<file path="config.mk">
export PLATFORM = ihp-sg13g2
export DESIGN_NAME = regfile_wb_arbiter_flat
export DESIGN_NICKNAME = d
export VERILOG_FILES = /design/src/rtl/regfile_wb_arbiter_if.sv /design/src/rtl/regfile_wb_arbiter.sv /design/src/flat_wrapper.sv
export SDC_FILE = /design/constraint.sdc
export NUM_CORES = 1
export LEC_CHECK = 0
export ABC_AREA = 1
export BUFFER_PORTS_ARGS = -buffer_cell sg13g2_buf_2
export CAP_MARGIN = 20
export CORE_MARGIN = 22
export CORE_UTILIZATION = 34
export CTS_CLUSTER_SIZE = 7
export DETAILED_ROUTE_END_ITERATION = 7
export GPL_ROUTABILITY_DRIVEN = 1
export PLACE_DENSITY_LB_ADDON = 0.05
export RECOVER_POWER = 50
export SYNTH_ARGS = -nofsm -noshare
export SYNTH_HDL_FRONTEND = slang
export SYNTH_SLANG_ARGS = --single-unit
</file>
<file path="constraint.sdc">
create_clock -name clk -period 3.5 [get_ports clk]
set_input_delay 0.7 -clock clk [delete_from_list [all_inputs] [get_ports clk]]
set_output_delay 0.7 -clock clk [all_outputs]
set_load 0.05 [all_outputs]
</file>
<file path="src/rtl/regfile_wb_arbiter_if.sv">
// Bundle of the two write-back lanes and the two regfile write ports
// seen by the write-back arbiter.
interface regfile_wb_arbiter_if #(
  parameter int WIDTH = 32
);
  // Upstream write-back lanes (lane1 is the younger one)
  logic             wb0_valid_i;
  logic [4:0]       wb0_addr_i;
  logic [WIDTH-1:0] wb0_data_i;
  logic             wb1_valid_i;
  logic [4:0]       wb1_addr_i;
  logic [WIDTH-1:0] wb1_data_i;
  logic             wb_ready_o;

  // Regfile write ports: port0 serves the even bank, port1 the odd bank
  logic [4:0]       wa0_o;
  logic             we0_o;
  logic [WIDTH-1:0] wd0_o;
  logic [4:0]       wa1_o;
  logic             we1_o;
  logic [WIDTH-1:0] wd1_o;
  logic             conflict_i;

  // Hazard/status towards the issue stage
  logic [31:0]      pending_o;
  logic             idle_o;

  // Arbiter side
  modport slave (
    input  wb0_valid_i, wb0_addr_i, wb0_data_i,
    input  wb1_valid_i, wb1_addr_i, wb1_data_i,
    input  conflict_i,
    output wb_ready_o,
    output wa0_o, we0_o, wd0_o,
    output wa1_o, we1_o, wd1_o,
    output pending_o, idle_o
  );

  // Environment side (write-back stage plus regfile)
  modport master (
    output wb0_valid_i, wb0_addr_i, wb0_data_i,
    output wb1_valid_i, wb1_addr_i, wb1_data_i,
    output conflict_i,
    input  wb_ready_o,
    input  wa0_o, we0_o, wd0_o,
    input  wa1_o, we1_o, wd1_o,
    input  pending_o, idle_o
  );
endinterface

</file>
<file path="src/rtl/regfile_wb_arbiter.sv">
// Write-back arbiter in front of the even/odd banked register file.
// Two lanes in, one write per bank out per cycle. Writes that cannot be
// issued immediately wait in a per-bank FIFO; a register always maps to
// the same bank, so per-register write order is preserved.
module regfile_wb_arbiter #(
  parameter int WIDTH   = 32,
  parameter int DEPTH   = 4,
  parameter bit DROP_R0 = 1'b1
) (
  input logic                clk,
  input logic                rst_n,
  regfile_wb_arbiter_if.slave bus
);

  localparam int PW = $clog2(DEPTH);

  typedef logic [PW-1:0] ptr_t;
  typedef logic [PW:0]   cnt_t;

  typedef struct packed {
    logic [4:0]       addr;
    logic [WIDTH-1:0] data;
  } wr_t;

  // Per-bank FIFO storage and bookkeeping (index = bank = addr[0])
  wr_t  mem [2][DEPTH];
  ptr_t rd_ptr [2];
  ptr_t wr_ptr [2];
  cnt_t cnt    [2];

  logic       ready;
  logic       acc0, acc1;
  logic       keep0, keep1;
  wr_t        lane0, lane1;
  logic [1:0] hit0, hit1;

  logic [1:0] issue;
  logic [1:0] pop;
  wr_t        issue_wr [2];
  logic [1:0] push_n   [2];
  wr_t        push_a   [2];
  wr_t        push_b   [2];
  logic [31:0] pending;

  // Ready depends on registered counts only; at most one net push per bank
  // per cycle keeps a FIFO at DEPTH-1 from overflowing.
  assign ready = (cnt[0] < cnt_t'(DEPTH)) && (cnt[1] < cnt_t'(DEPTH));

  // A lane is taken only out of reset so a held request cannot fire a write
  // enable while rst_n is low.
  assign acc0 = bus.wb0_valid_i && ready && rst_n;
  assign acc1 = bus.wb1_valid_i && ready && rst_n;

  // r0 writes vanish; a same-address pair keeps only the younger lane1 value.
  assign keep0 = acc0 && !(DROP_R0 && (bus.wb0_addr_i == 5'd0))
                      && !(acc1 && (bus.wb0_addr_i == bus.wb1_addr_i));
  assign keep1 = acc1 && !(DROP_R0 && (bus.wb1_addr_i == 5'd0));

  assign lane0 = '{addr: bus.wb0_addr_i, data: bus.wb0_data_i};
  assign lane1 = '{addr: bus.wb1_addr_i, data: bus.wb1_data_i};

  // Route each surviving lane to its bank
  // NOTE: every always_comb output gets a default first so no path leaves it
  // unassigned; otherwise synthesis infers a latch.
  always_comb begin
    hit0 = '0;
    hit1 = '0;
    hit0[lane0.addr[0]] = keep0;
    hit1[lane1.addr[0]] = keep1;
  end

  // Per-bank issue selection: FIFO head first, then incoming in age order;
  // whatever is not issued is pushed, lane0 ahead of lane1.
  always_comb begin
    for (int b = 0; b < 2; b++) begin
      issue[b]    = 1'b0;
      pop[b]      = 1'b0;
      issue_wr[b] = '0;
      push_n[b]   = 2'd0;
      push_a[b]   = '0;
      push_b[b]   = '0;
      if (cnt[b] != '0) begin
        issue[b]    = 1'b1;
        pop[b]      = 1'b1;
        issue_wr[b] = mem[b][rd_ptr[b]];
        if (hit0[b] && hit1[b]) begin
          push_a[b] = lane0;
          push_b[b] = lane1;
          push_n[b] = 2'd2;
        end else if (hit0[b]) begin
          push_a[b] = lane0;
          push_n[b] = 2'd1;
        end else if (hit1[b]) begin
          push_a[b] = lane1;
          push_n[b] = 2'd1;
        end
      end else if (hit0[b]) begin
        issue[b]    = 1'b1;
        issue_wr[b] = lane0;
        if (hit1[b]) begin
          push_a[b] = lane1;
          push_n[b] = 2'd1;
        end
      end else if (hit1[b]) begin
        issue[b]    = 1'b1;
        issue_wr[b] = lane1;
      end
    end
  end

  // FIFO pointers and occupancy
  // NOTE: sequential state uses non-blocking assignments so every register
  // samples pre-edge values regardless of statement order.
  always_ff @(posedge clk or negedge rst_n) begin
    if (!rst_n) begin
      for (int b = 0; b < 2; b++) begin
        rd_ptr[b] <= '0;
        wr_ptr[b] <= '0;
        cnt[b]    <= '0;
      end
    end else begin
      for (int b = 0; b < 2; b++) begin
        wr_ptr[b] <= wr_ptr[b] + ptr_t'(push_n[b]);
        rd_ptr[b] <= rd_ptr[b] + ptr_t'(pop[b]);
        cnt[b]    <= cnt[b] + cnt_t'(push_n[b]) - cnt_t'(pop[b]);
      end
    end
  end

  // FIFO storage writes, up to two consecutive slots per bank per cycle
  // NOTE: storage is deliberately not reset; the counts decide which slots are
  // live, so clearing the array would only cost reset fan-out.
  always_ff @(posedge clk) begin
    for (int b = 0; b < 2; b++) begin
      if (push_n[b] != 2'd0) mem[b][wr_ptr[b]] <= push_a[b];
      if (push_n[b] == 2'd2) mem[b][wr_ptr[b] + ptr_t'(1)] <= push_b[b];
    end
  end

  // Scoreboard bits: every live FIFO entry marks its destination register,
  // including the head that is issuing this cycle.
  always_comb begin
    pending = '0;
    for (int b = 0; b < 2; b++) begin
      for (int i = 0; i < DEPTH; i++) begin
        if (cnt_t'(i) < cnt[b]) pending[mem[b][rd_ptr[b] + ptr_t'(i)].addr] = 1'b1;
      end
    end
  end

  assign bus.wb_ready_o = ready;
  assign bus.we0_o      = issue[0];
  assign bus.wa0_o      = issue_wr[0].addr;
  assign bus.wd0_o      = issue_wr[0].data;
  assign bus.we1_o      = issue[1];
  assign bus.wa1_o      = issue_wr[1].addr;
  assign bus.wd1_o      = issue_wr[1].data;
  assign bus.pending_o  = pending;
  assign bus.idle_o     = (cnt[0] == '0) && (cnt[1] == '0);

  // Structural invariants of the banked steering
  always @(posedge clk) begin
    if (rst_n) begin
      assert (!bus.conflict_i || !(bus.we0_o && bus.we1_o));
      assert (!bus.we0_o || !bus.wa0_o[0]);
      assert (!bus.we1_o || bus.wa1_o[0]);
      for (int b = 0; b < 2; b++) begin
        assert (!((push_n[b] != 2'd0) && (cnt[b] == cnt_t'(DEPTH))));
      end
    end
  end

endmodule

</file>
<file path="src/flat_wrapper.sv">
// flat-port wrapper written by rule: the top's interface ports become plain ports
module regfile_wb_arbiter_flat 
#(
  parameter int WIDTH   = 32,
  parameter int DEPTH   = 4,
  parameter bit DROP_R0 = 1'b1
)
  (clk, rst_n, bus_wb0_valid_i, bus_wb0_addr_i, bus_wb0_data_i, bus_wb1_valid_i, bus_wb1_addr_i, bus_wb1_data_i, bus_conflict_i, bus_wb_ready_o, bus_wa0_o, bus_we0_o, bus_wd0_o, bus_wa1_o, bus_we1_o, bus_wd1_o, bus_pending_o, bus_idle_o);
  regfile_wb_arbiter_if #(.WIDTH(WIDTH)) bus_i ();
  input logic clk;
  input logic rst_n;
  input wire logic [$bits(bus_i.wb0_valid_i)-1:0] bus_wb0_valid_i;
  input wire logic [$bits(bus_i.wb0_addr_i)-1:0] bus_wb0_addr_i;
  input wire logic [$bits(bus_i.wb0_data_i)-1:0] bus_wb0_data_i;
  input wire logic [$bits(bus_i.wb1_valid_i)-1:0] bus_wb1_valid_i;
  input wire logic [$bits(bus_i.wb1_addr_i)-1:0] bus_wb1_addr_i;
  input wire logic [$bits(bus_i.wb1_data_i)-1:0] bus_wb1_data_i;
  input wire logic [$bits(bus_i.conflict_i)-1:0] bus_conflict_i;
  output wire logic [$bits(bus_i.wb_ready_o)-1:0] bus_wb_ready_o;
  output wire logic [$bits(bus_i.wa0_o)-1:0] bus_wa0_o;
  output wire logic [$bits(bus_i.we0_o)-1:0] bus_we0_o;
  output wire logic [$bits(bus_i.wd0_o)-1:0] bus_wd0_o;
  output wire logic [$bits(bus_i.wa1_o)-1:0] bus_wa1_o;
  output wire logic [$bits(bus_i.we1_o)-1:0] bus_we1_o;
  output wire logic [$bits(bus_i.wd1_o)-1:0] bus_wd1_o;
  output wire logic [$bits(bus_i.pending_o)-1:0] bus_pending_o;
  output wire logic [$bits(bus_i.idle_o)-1:0] bus_idle_o;
  assign bus_i.wb0_valid_i = bus_wb0_valid_i;
  assign bus_i.wb0_addr_i = bus_wb0_addr_i;
  assign bus_i.wb0_data_i = bus_wb0_data_i;
  assign bus_i.wb1_valid_i = bus_wb1_valid_i;
  assign bus_i.wb1_addr_i = bus_wb1_addr_i;
  assign bus_i.wb1_data_i = bus_wb1_data_i;
  assign bus_i.conflict_i = bus_conflict_i;
  assign bus_wb_ready_o = bus_i.wb_ready_o;
  assign bus_wa0_o = bus_i.wa0_o;
  assign bus_we0_o = bus_i.we0_o;
  assign bus_wd0_o = bus_i.wd0_o;
  assign bus_wa1_o = bus_i.wa1_o;
  assign bus_we1_o = bus_i.we1_o;
  assign bus_wd1_o = bus_i.wd1_o;
  assign bus_pending_o = bus_i.pending_o;
  assign bus_idle_o = bus_i.idle_o;
  regfile_wb_arbiter #(.WIDTH(WIDTH), .DEPTH(DEPTH), .DROP_R0(DROP_R0)) u_core (.clk(clk), .rst_n(rst_n), .bus(bus_i));
endmodule
</file>
==> summary.md, run 1 <==
- **area of the mapped netlist** 46,000 µm²
- **effective utilization at floorplan** 34.12%
- **CP Data Required Time** 2.80 ns
- **timing-limited maximum frequency** 310.5 MHz
- **TritonCTS Buffers** 53
- **Post-CTS Hold Fix Bufs** 0
- **Core Area** 134,800 µm²
- **post-layout worst setup margin** 0.2796 ns
- **n_taps** 0
- **wire length of the first global-routing pass** 205.0 mm
- **final period demand of the worst path** 3.220 ns
- **Total Power Consumption** 18,200 µW
- **DRT antenna net count** 0
- **pre-CTS setup slack** 0.3989 ns
- **setup bufs post-CTS** 0
- **Max-Slew Margin vs Limit** 80.47%
- **Storage cell area** 14,990 µm²
- **number of max-cap violations** 0
- **Worst Setup End Kind** output pin
- **predominant post-synthesis flop cell** sg13g2_dfrbpq_1
- **Hold Violations, Final** 0
- **wirelength, routed** 142.8 mm
- **FF+latch count, synth** 306
- **power per unit of standard cell area** 360.5 nW/µm²
- **max-fanout violation count** 0
- **IO Pins** 189
- **floorplan row count** 97
- **final number of setup-violating endpoints** 0
- **final net count** 4,510
- **number of antenna diodes** 0
- **number of global-route vias before repair** 26.43k
- **buffers from clock root to sink, at most** 3
- **Slew Limit Fails** 0
- **CP Class** in2out
- **largest stage delay on the critical path** 0.23 ns
- **Metal2 Routed Length** 70.56 mm
- **source-to-sink clock delay at the later pin of the worst-skew pair** 0.30 ns
- **Post-Syn Instances** 3,856
- **maximum number of pins on one net before global-route repair** 9
- **drt wl/cell** 32.20 µm
- **Resized Gates After CTS** 0
- **Yosys warnings** 1
- **area added between synthesis and finish** 9.759%
- **overall die height** 411.8 µm
- **global route overflow** 0
- **top fanout value on the critical path** 8
- **clock-pin slew on the worst setup and hold paths** 0.02 ns
- **die area** 169,600 µm²
- **overall routing resource usage** 10.71%
- **Die W** 411.8 µm
- **fraction of power spent switching nets** 39.65%
- **per-cell via count in the routed design** 5.897
- **count of clock tree sinks** 306
- **clock network fraction of total power** 19.9%
- **total number of cells along the worst setup path** 12
- **worst hold path stage count** 2
- **root cell of the clock tree** sg13g2_buf_16
- **routed wire length on Metal3** 67.95 mm
- **Seq/Total Area, Yosys** 32.60%
- **CP delay by family, top** buffers and inverters
- **area share of the largest cell type after synthesis** 32.60%
- **cell types with the largest area share after synthesis** sg13g2_dfrbpq_1, sg13g2_nand2_1, sg13g2_nand3_1
- **number of DRC markers in iteration 0** 1,254
- **most used cell along the critical path** sg13g2_buf_1
- **kind of start point of the critical path** input port
- **DRT Pass-1 Iters** 5
- **critical path cell sequence** buf_1, inv_1, nor3_2, nand2_2, nor2_1, buf_1, buf_1, buf_1, nand4_1, nand3_1, nand2b_1, buf_2
- **logic gate share of total power** 41.9%
- **Final Wtd Congestion** 0.5720
- **Netlist cell types** 36
- **post-route fraction of the period consumed by the critical path** 92.01%
- **CTS H-tree lvls** 3
- **Clock Skew** 0.01063 ns
- **HPWL Detailed** 116.8 mm
- **TritonCTS clock tree** built
- **switching power** 7216 µW
- **CP max-delay cell** sg13g2_buf_1
- **commonest cells in the synthesized netlist** sg13g2_nand2_1, sg13g2_nand3_1, sg13g2_dfrbpq_1
- **sequential share of power** 38.2%
- **outcome** finished, final reports clean
- **Min-Delay Path Class** reg2reg
- **top-count cell post-synth** sg13g2_nand2_1
- **combined area of the multi-input logic cells** 25,090 µm²
- **residual DRC count** 0
- **fill count** 9,236
- **worst path buffer plus inverter count** 6
- **Metal4 routed WL** 3.966 mm
- **leak pwr** 5.395 µW
- **port buffer count** 186
- **layout cell share with drive strength beyond 1** 9.044%
- **via count** 26.15k
- **internal power** 10,980 µW
- **data arrival time of the worst path** 2.52 ns
- **sum of negative setup slack** 0 ns
- **antenna violations before repair** 0
- **maximum VDD drop** 33,980 µV
- **syn avg cell area** 11.93 µm²
- **R2R cell count** 15
- **slew at the pin closest to its max-slew limit** 0.4896 ns
- **top cell type by total area after synthesis** sg13g2_dfrbpq_1
- **setup repair after global routing missed its margin** false
## power by group through the flow
| stage | clock network (µW) | logic [µW] | registers (µW) |
|---|---|---|---|
| 5_1_grt | 3800 | 8420 | 7060 |
| 3_3_place_gp | 0 | 7710 | 7000 |
| 6_report | 3620 | 7630 | 6960 |
| 3_5_place_dp | 0 | 7690 | 7000 |
| 4_1_cts | 3660 | 7710 | 6960 |
| 2_1_floorplan | 0 | 5570 | 6810 |
## cells in the final DEF (no fill, tap or decap), types with 2 or more instances in the layout
cell                n
sg13g2_a21oi_1     97
sg13g2_a21oi_2      5
sg13g2_a221oi_1     2
sg13g2_a22oi_1    165
sg13g2_and2_1      18
sg13g2_buf_1      371
sg13g2_buf_16      57
sg13g2_buf_2      202
sg13g2_buf_4        3
sg13g2_dfrbpq_1   306
sg13g2_inv_1      168
sg13g2_inv_2        9
sg13g2_inv_4        6
sg13g2_inv_8        3
sg13g2_nand2_1   1654
sg13g2_nand2_2    106
sg13g2_nand2b_1    79
sg13g2_nand3_1    409
sg13g2_nand3b_1    73
sg13g2_nand4_1     89
sg13g2_nor2_1     185
sg13g2_nor2_2       6
sg13g2_nor2b_1     36
sg13g2_nor3_1      11
sg13g2_nor4_1       6
sg13g2_o21ai_1     55
sg13g2_tiehi      292
sg13g2_xnor2_1     14
## worst register-to-register path: stages, from the launching register on
cell and delay, ns:
sg13g2_dfrbpq_1 0.25, sg13g2_nor3_2 0.16, sg13g2_nand2_2 0.08, sg13g2_nor2_1 0.18, sg13g2_buf_1 0.23, sg13g2_nand2_2 0.08
sg13g2_nor2_1 0.26, sg13g2_nor2_1 0.23, sg13g2_nand2b_1 0.18, sg13g2_nor2b_1 0.19, sg13g2_nor2_1 0.08, sg13g2_inv_1 0.22
sg13g2_buf_1 0.25, sg13g2_buf_1 0.21, sg13g2_nand2_1 0.11, sg13g2_nand2_1 0.04
## routing by layer
metal   part of all wire, %  track usage (%)  vias up
Metal5                 0.21          0.02986        -
Metal4                  2.8                0       24
Metal3                   48            18.65      594
Metal2                   49            24.67    12080
Metal1                    -                -    13450
## per-stage QoR
| step | util (%) | instance area, µm² | instances | hold slack [ns] |
|---|---|---|---|---|
| after global routing | 37.45 | 50480 | 4434 | 0.3044 |
| after global placement | 35.72 | 48160 | 4376 | 0.2818 |
| after CTS | 37.65 | 50750 | 4434 | 0.2920 |
| after detailed placement | 35.72 | 48160 | 4376 | 0.2844 |
| final | 37.45 | 50480 | 4434 | 0.2900 |
| after floorplan | - | 48110 | 4147 | 0.2702 |
## final timing paths
path                                    from                  to  slack (ns)
max                                    rst_n       bus_wd1_o[17]        0.28
min                        u_core.mem[1][64]   u_core.mem[1][64]        0.29
max reg2reg                    u_core.cnt[2]  u_core.mem[1][138]        0.63
min reg2reg                u_core.mem[1][64]   u_core.mem[1][64]        0.29
max in group asynchronous              rst_n    u_core.wr_ptr[3]        2.23
min in group asynchronous              rst_n    u_core.rd_ptr[0]        0.93
## flip-flops by register name, indices dropped and copies added (netlist names)
name	flops
u_core.rd_ptr	4
u_core.mem	292
u_core.cnt	6
u_core.wr_ptr	4
## cells by family after synthesis
| group | count (synthesis) | synth area share, % |
|---|---|---|
| simple gates | 2677 | 47.19 |
| buf+inv | 533 | 12.60 |
| compound gates | 324 | 7.135 |
| flops | 306 | 32.60 |
| xor+xnor | 14 | 0.4419 |
| other cells | 2 | 0.03156 |
## cell type report
type	instances	share of cell area, %
clock buffers	57	5.121
tie cells	293	4.212
repair buffers	577	9.096
flip-flops and latches	306	29.69
inverters	185	2.164
clock inverters	1	0.01438
multi-input cells	3015	49.70
Note: power is estimated with default switching activity, not from simulation.
==> inputs of run 2 (changes only) <==
Settings changed: RECOVER_POWER 50 to not set.
==> run 2 against run 1 <==
Cell count did not move. Global-route usage did not move. First-iteration DRC count fell by 5.8%. Sequential cell count did not move. Clock power barely moved. Register-to-register slack improved by 0.37 ns. Sequential power barely moved. Largest cell class unchanged. Largest power group unchanged.
==> summary.md, run 2 (synthesis gave the netlist of run 1 again) <==
- **area added between synthesis and finish** 10.34%
- **setup bufs post-CTS** 0
- **commonest non-fill, non-tap cell in the layout** sg13g2_nand2_1
- **number of DRC markers in iteration 0** 1,181
- **floorplan row count** 97
- **Resized Gates After CTS** 0
- **final net count** 4,510
- **IO Pins** 189
- **global route overflow** 0
- **sum of negative setup slack** 0 ns
- **top fanout value on the critical path** 8
- **internal power** 11,000 µW
- **sequential share of power** 38.1%
- **final number of setup-violating endpoints** 0
- **logic gate share of total power** 42.0%
- **wire length of the first global-routing pass** 205.0 mm
- **area after detailed placement** 48,160 µm²
- **Hold Violations, Final** 0
- **fill count** 9,207
- **routed wire length on Metal3** 67.79 mm
- **clock network fraction of total power** 19.9%
- **post-route fraction of the period consumed by the critical path** 87.94%
- **final period demand of the worst path** 3.078 ns
- **filler-free cell count of the finished design** 4,434
- **wirelength, routed** 142.7 mm
- **setup repair after global routing missed its margin** false
- **power per unit of standard cell area** 359.5 nW/µm²
- **Min-Delay Path Class** reg2reg
- **effective utilization at floorplan** 34.12%
- **maximum VDD drop** 33,990 µV
- **DRT Pass-1 Iters** 5
- **maximum number of pins on one net before global-route repair** 9
- **Max-Slew Margin vs Limit** 81.06%
- **Post-CTS Hold Fix Bufs** 0
- **overall routing resource usage** 10.71%
- **TritonCTS Buffers** 53
- **layout cell share with drive strength beyond 1** 10.22%
- **max-fanout violation count** 0
- **per-cell via count in the routed design** 5.888
- **die area** 169,600 µm²
- **CTS H-tree lvls** 3
- **Core Area** 134,800 µm²
- **timing-limited maximum frequency** 324.9 MHz
- **Die W** 411.8 µm
- **number of global-route vias before repair** 26.43k
- **CP Class** in2out
- **root cell of the clock tree** sg13g2_buf_16
- **antenna violations before repair** 0
- **fraction of power spent switching nets** 39.68%
- **Clock Skew** 0.01038 ns
- **HPWL Detailed** 116.8 mm
- **DRT antenna net count** 0
- **residual DRC count** 0
- **overall die height** 411.8 µm
- **kind of start point of the critical path** input port
- **switching power** 7239 µW
- **Metal2 Routed Length** 70.57 mm
- **Worst Setup End Kind** output pin
- **drt wl/cell** 32.18 µm
- **Metal4 routed WL** 3.946 mm
- **port buffer count** 186
- **source-to-sink clock delay at the later pin of the worst-skew pair** 0.30 ns
- **n_taps** 0
- **commonest cells after routing, fill and taps aside** sg13g2_nand2_1, sg13g2_nand3_1, sg13g2_buf_1
- **data arrival time of the worst path** 2.38 ns
- **number of antenna diodes** 0
- **Placed Instances** 4,376
- **leak pwr** 5.390 µW
- **Total Power Consumption** 18,240 µW
- **via count** 26.11k
- **buffers from clock root to sink, at most** 3
- **slew at the pin closest to its max-slew limit** 0.4749 ns
- **Final Wtd Congestion** 0.5720
- **count of clock tree sinks** 306
- **TritonCTS clock tree** built
- **Post-Layout Inst Area** 50,750 µm²
- **number of max-cap violations** 0
- **outcome** finished, final reports clean
- **Slew Limit Fails** 0
- **max FFs per register** 292
- **CP Data Required Time** 2.80 ns
- **clock-pin slew on the worst setup and hold paths** 0.02 ns
[run 2: cell count changes in the layout (fill, tap and decap cells not counted), moves of 3 or more]
cell,delta
sg13g2_nor2_1,-7
sg13g2_buf_2,+14
sg13g2_buf_1,-17
sg13g2_inv_8,+4
sg13g2_buf_4,+3
sg13g2_nand2_1,-15
sg13g2_nor2_2,+7
sg13g2_nand2_2,+15
sg13g2_inv_1,-8
[run 2: area by class of cell]
cell class | instances | area, µm² | area share, %
Multi-Input combinational cell | 3015 | 25190 | 49.64
Tie cell | 293 | 2126 | 4.190
Timing Repair Buffer | 577 | 4639 | 9.141
Sequential cell | 306 | 14990 | 29.54
Clock inverter | 1 | 7.258 | 0.01430
Clock buffer | 57 | 2586 | 5.094
Inverter | 185 | 1208 | 2.381
[run 2: per-layer routing]
layer,up-vias,GRT usage (%),share of wire (%)
Metal3,557,18.65,48
Metal4,25,0,2.8
Metal1,13450,-,-
Metal5,-,0.02986,0.26
Metal2,12080,24.67,49
[run 2: stage by stage]
stage / util [%] / setup slack (ns) / hold slack [ns]
6_report: 37.65 / 0.4222 / 0.2903
5_1_grt: 37.65 / 0.1691 / 0.3044
4_1_cts: 37.65 / 0.3906 / 0.2920
3_3_place_gp: 35.72 / 0.3910 / 0.2818
3_5_place_dp: 35.72 / 0.3989 / 0.2844
2_1_floorplan: - / 1.005 / 0.2702
[run 2: final timing paths]
check / start / slack, ns / cells after the start / to
max: rst_n / 0.42 / 12 / bus_wd1_o[17]
min reg2reg: u_core.mem[1][3] / 0.29 / 2 / u_core.mem[1][3]
min: u_core.mem[1][3] / 0.29 / 2 / u_core.mem[1][3]
max reg2reg: u_core.cnt[2] / 1.00 / 12 / u_core.mem[0][142]
min in group asynchronous: rst_n / 0.88 / 2 / u_core.cnt[1]
max in group asynchronous: rst_n / 2.27 / 3 / u_core.wr_ptr[3]
[run 2: power by group through the flow]
stage / registers (µW) / clock network, µW / logic (µW)
2_1_floorplan: 6810 / 0 / 5570
4_1_cts: 6960 / 3660 / 7710
5_1_grt: 7060 / 3800 / 8460
3_3_place_gp: 7000 / 0 / 7710
3_5_place_dp: 7000 / 0 / 7690
6_report: 6960 / 3620 / 7660
[run 2: critical path, cell delays in order]
cell	delay (ns)
sg13g2_buf_2	0.08
sg13g2_inv_1	0.05
sg13g2_nor3_2	0.11
sg13g2_nand2_2	0.08
sg13g2_nor2_2	0.11
sg13g2_buf_1	0.20
sg13g2_buf_1	0.23
sg13g2_buf_1	0.20
sg13g2_nand4_1	0.20
sg13g2_nand3_1	0.16
sg13g2_nand2b_1	0.10
sg13g2_buf_2	0.15
==> inputs of run 3 (changes only) <==
Settings changed: PLACE_DENSITY_LB_ADDON 0.05 to not set.
==> run 3 against run 2 <==
Core utilization fell by 0.079 points. Die area did not move. Clock skew fell by 0.0023 ns. Critical path type unchanged. Cell count fell by 0.27%.
==> summary.md, run 3 (synthesis gave the netlist of run 1 again) <==
- **outcome** finished, final reports clean
- **port buffer count** 186
- **sum of negative setup slack** 0 ns
- **Resized Gates After CTS** 0
- **kind of start point of the critical path** input port
- **number of global-route vias before repair** 25.62k
- **commonest non-fill, non-tap cell in the layout** sg13g2_nand2_1
- **overall routing resource usage** 9.442%
- **number of max-cap violations** 0
- **DRT antenna net count** 0
- **destination of the critical timing path** bus_wd1_o[9]
- **TritonCTS clock tree** built
- **die area** 169,600 µm²
- **Hold Violations, Final** 0
- **R2R cell count** 13
- **commonest cells after routing, fill and taps aside** sg13g2_nand2_1, sg13g2_nand3_1, sg13g2_buf_1
- **max-fanout violation count** 0
- **wirelength, routed** 127.6 mm
- **overall die height** 411.8 µm
- **root cell of the clock tree** sg13g2_buf_16
- **number of DRC markers in iteration 0** 1,727
- **critical path cell sequence** buf_2, inv_1, nor3_2, nand2_2, nor2_2, buf_1, buf_1, buf_1, buf_1, nand4_1, nand3_1, nand2b_1, buf_2
- **HPWL Detailed** 105.4 mm
- **register-to-register setup slack** 0.79 ns
- **data arrival time of the worst path** 2.48 ns
- **CTS H-tree lvls** 3
- **timing-limited maximum frequency** 314.2 MHz
- **Max-Slew Margin vs Limit** 78.00%
- **DRT Pass-1 Iters** 5
- **per-cell via count in the routed design** 6.050
- **worst hold slack** 0.2905 ns
- **post-layout worst setup margin** 0.3176 ns
- **wire length of the first global-routing pass** 185.9 mm
- **Core Area** 134,800 µm²
- **area added between synthesis and finish** 10.11%
- **largest stage delay on the critical path** 0.24 ns
- **pre-CTS setup slack** 0.3337 ns
- **final net count** 4,498
- **Worst setup startpoint** rst_n
- **clock-pin slew on the worst setup and hold paths** 0.02 ns
- **Worst Setup End Kind** output pin
- **endpoint of the most critical register-to-register path** u_core.mem[0][60]
- **CP Data Required Time** 2.80 ns
- **maximum VDD drop** 22,430 µV
- **post-route fraction of the period consumed by the critical path** 90.93%
- **Clock Skew** 0.008055 ns
- **setup bufs post-CTS** 0
- **leak pwr** 5.442 µW
- **residual DRC count** 0
- **n_taps** 0
- **TritonCTS Buffers** 53
- **via count** 26.76k
- **final period demand of the worst path** 3.182 ns
- **effective utilization at floorplan** 34.12%
- **top fanout value on the critical path** 8
- **slew at the pin closest to its max-slew limit** 0.5517 ns
- **Post-CTS Hold Fix Bufs** 0
- **CP max-delay cell** sg13g2_buf_1
- **buffers from clock root to sink, at most** 3
- **antenna violations before repair** 0
- **maximum number of pins on one net before global-route repair** 9
- **drt wl/cell** 28.85 µm
- **most used cell along the critical path** sg13g2_buf_1
- **power per unit of standard cell area** 358.2 nW/µm²
- **core occupancy in the finished layout** 37.57%
- **Final Wtd Congestion** 0.5993
- **Slew Limit Fails** 0
- **Die W** 411.8 µm
- **source-to-sink clock delay at the later pin of the worst-skew pair** 0.29 ns
- **IO Pins** 189
- **layout cell share with drive strength beyond 1** 9.995%
- **final number of setup-violating endpoints** 0
- **floorplan row count** 97
- **RR Startpoint** u_core.cnt[5]
- **setup repair after global routing missed its margin** false
- **CP Class** in2out
- **global route overflow** 0
- **number of antenna diodes** 0
- **count of clock tree sinks** 306
- **Min-Delay Path Class** reg2reg
- **max FFs per register** 292
run 3: cell types whose count changed in the layout (fill, tap and decap cells not counted):
cell,before,now
sg13g2_buf_1,354,353
sg13g2_buf_2,216,205
run 3: worst max-delay path, delay by kind of cell:
family | cells | cell delay (ns)
AND/OR/NAND/NOR | 6 | 0.72
buffers and inverters | 7 | 1.05
run 3: layout make-up:
type	count	area, µm²
Clock buffer	57	2586
Clock inverter	1	7.258
Fill cell	9004	84170
Inverter	185	1208
Multi-Input combinational cell	3015	25190
Sequential cell	306	14990
Tie cell	293	2126
Timing Repair Buffer	565	4532
run 3: stage by stage:
| stage | std cells | area, µm² | total power (µW) |
|---|---|---|---|
| 2_1_floorplan | 4147 | 48110 | 12370 |
| 3_3_place_gp | 4364 | 48050 | 14450 |
| 3_5_place_dp | 4364 | 48050 | 14550 |
| 4_1_cts | 4422 | 50650 | 18110 |
| 5_1_grt | 4422 | 50650 | 19060 |
| 6_report | 4422 | 50650 | 18140 |
run 3: worst min-delay path by stage:
stage                  startpoint            endpoint  slack (ns)  depth (start not counted)
3_5_place_dp   u_core.mem[0][103]  u_core.mem[0][103]        0.28                          2
6_report        u_core.mem[0][62]   u_core.mem[0][62]        0.29                          2
4_1_cts        u_core.mem[0][103]  u_core.mem[0][103]        0.29                          2
5_1_grt         u_core.mem[1][17]   u_core.mem[1][17]        0.30                          2
2_1_floorplan   u_core.mem[1][71]   u_core.mem[1][71]        0.27                          2
3_3_place_gp    u_core.mem[1][42]   u_core.mem[1][42]        0.28                          2
run 3: metal layers:
metal / global-route usage [%] / part of all wire, % / routed length, µm
Metal2: 21.46 / 47 / 59400
Metal3: 16.49 / 48 / 60740
Metal4: 0.1825 / 5.4 / 6851
Metal5: 0.06967 / 0.46 / 593
run 3: report_power, final:
group          internal (µW)  switching [µW]  total, µW
sequential              6490             472       6960
clock                   2370            1190       3560
combinational           2140            5480       7620
total                  11000            7140      18100
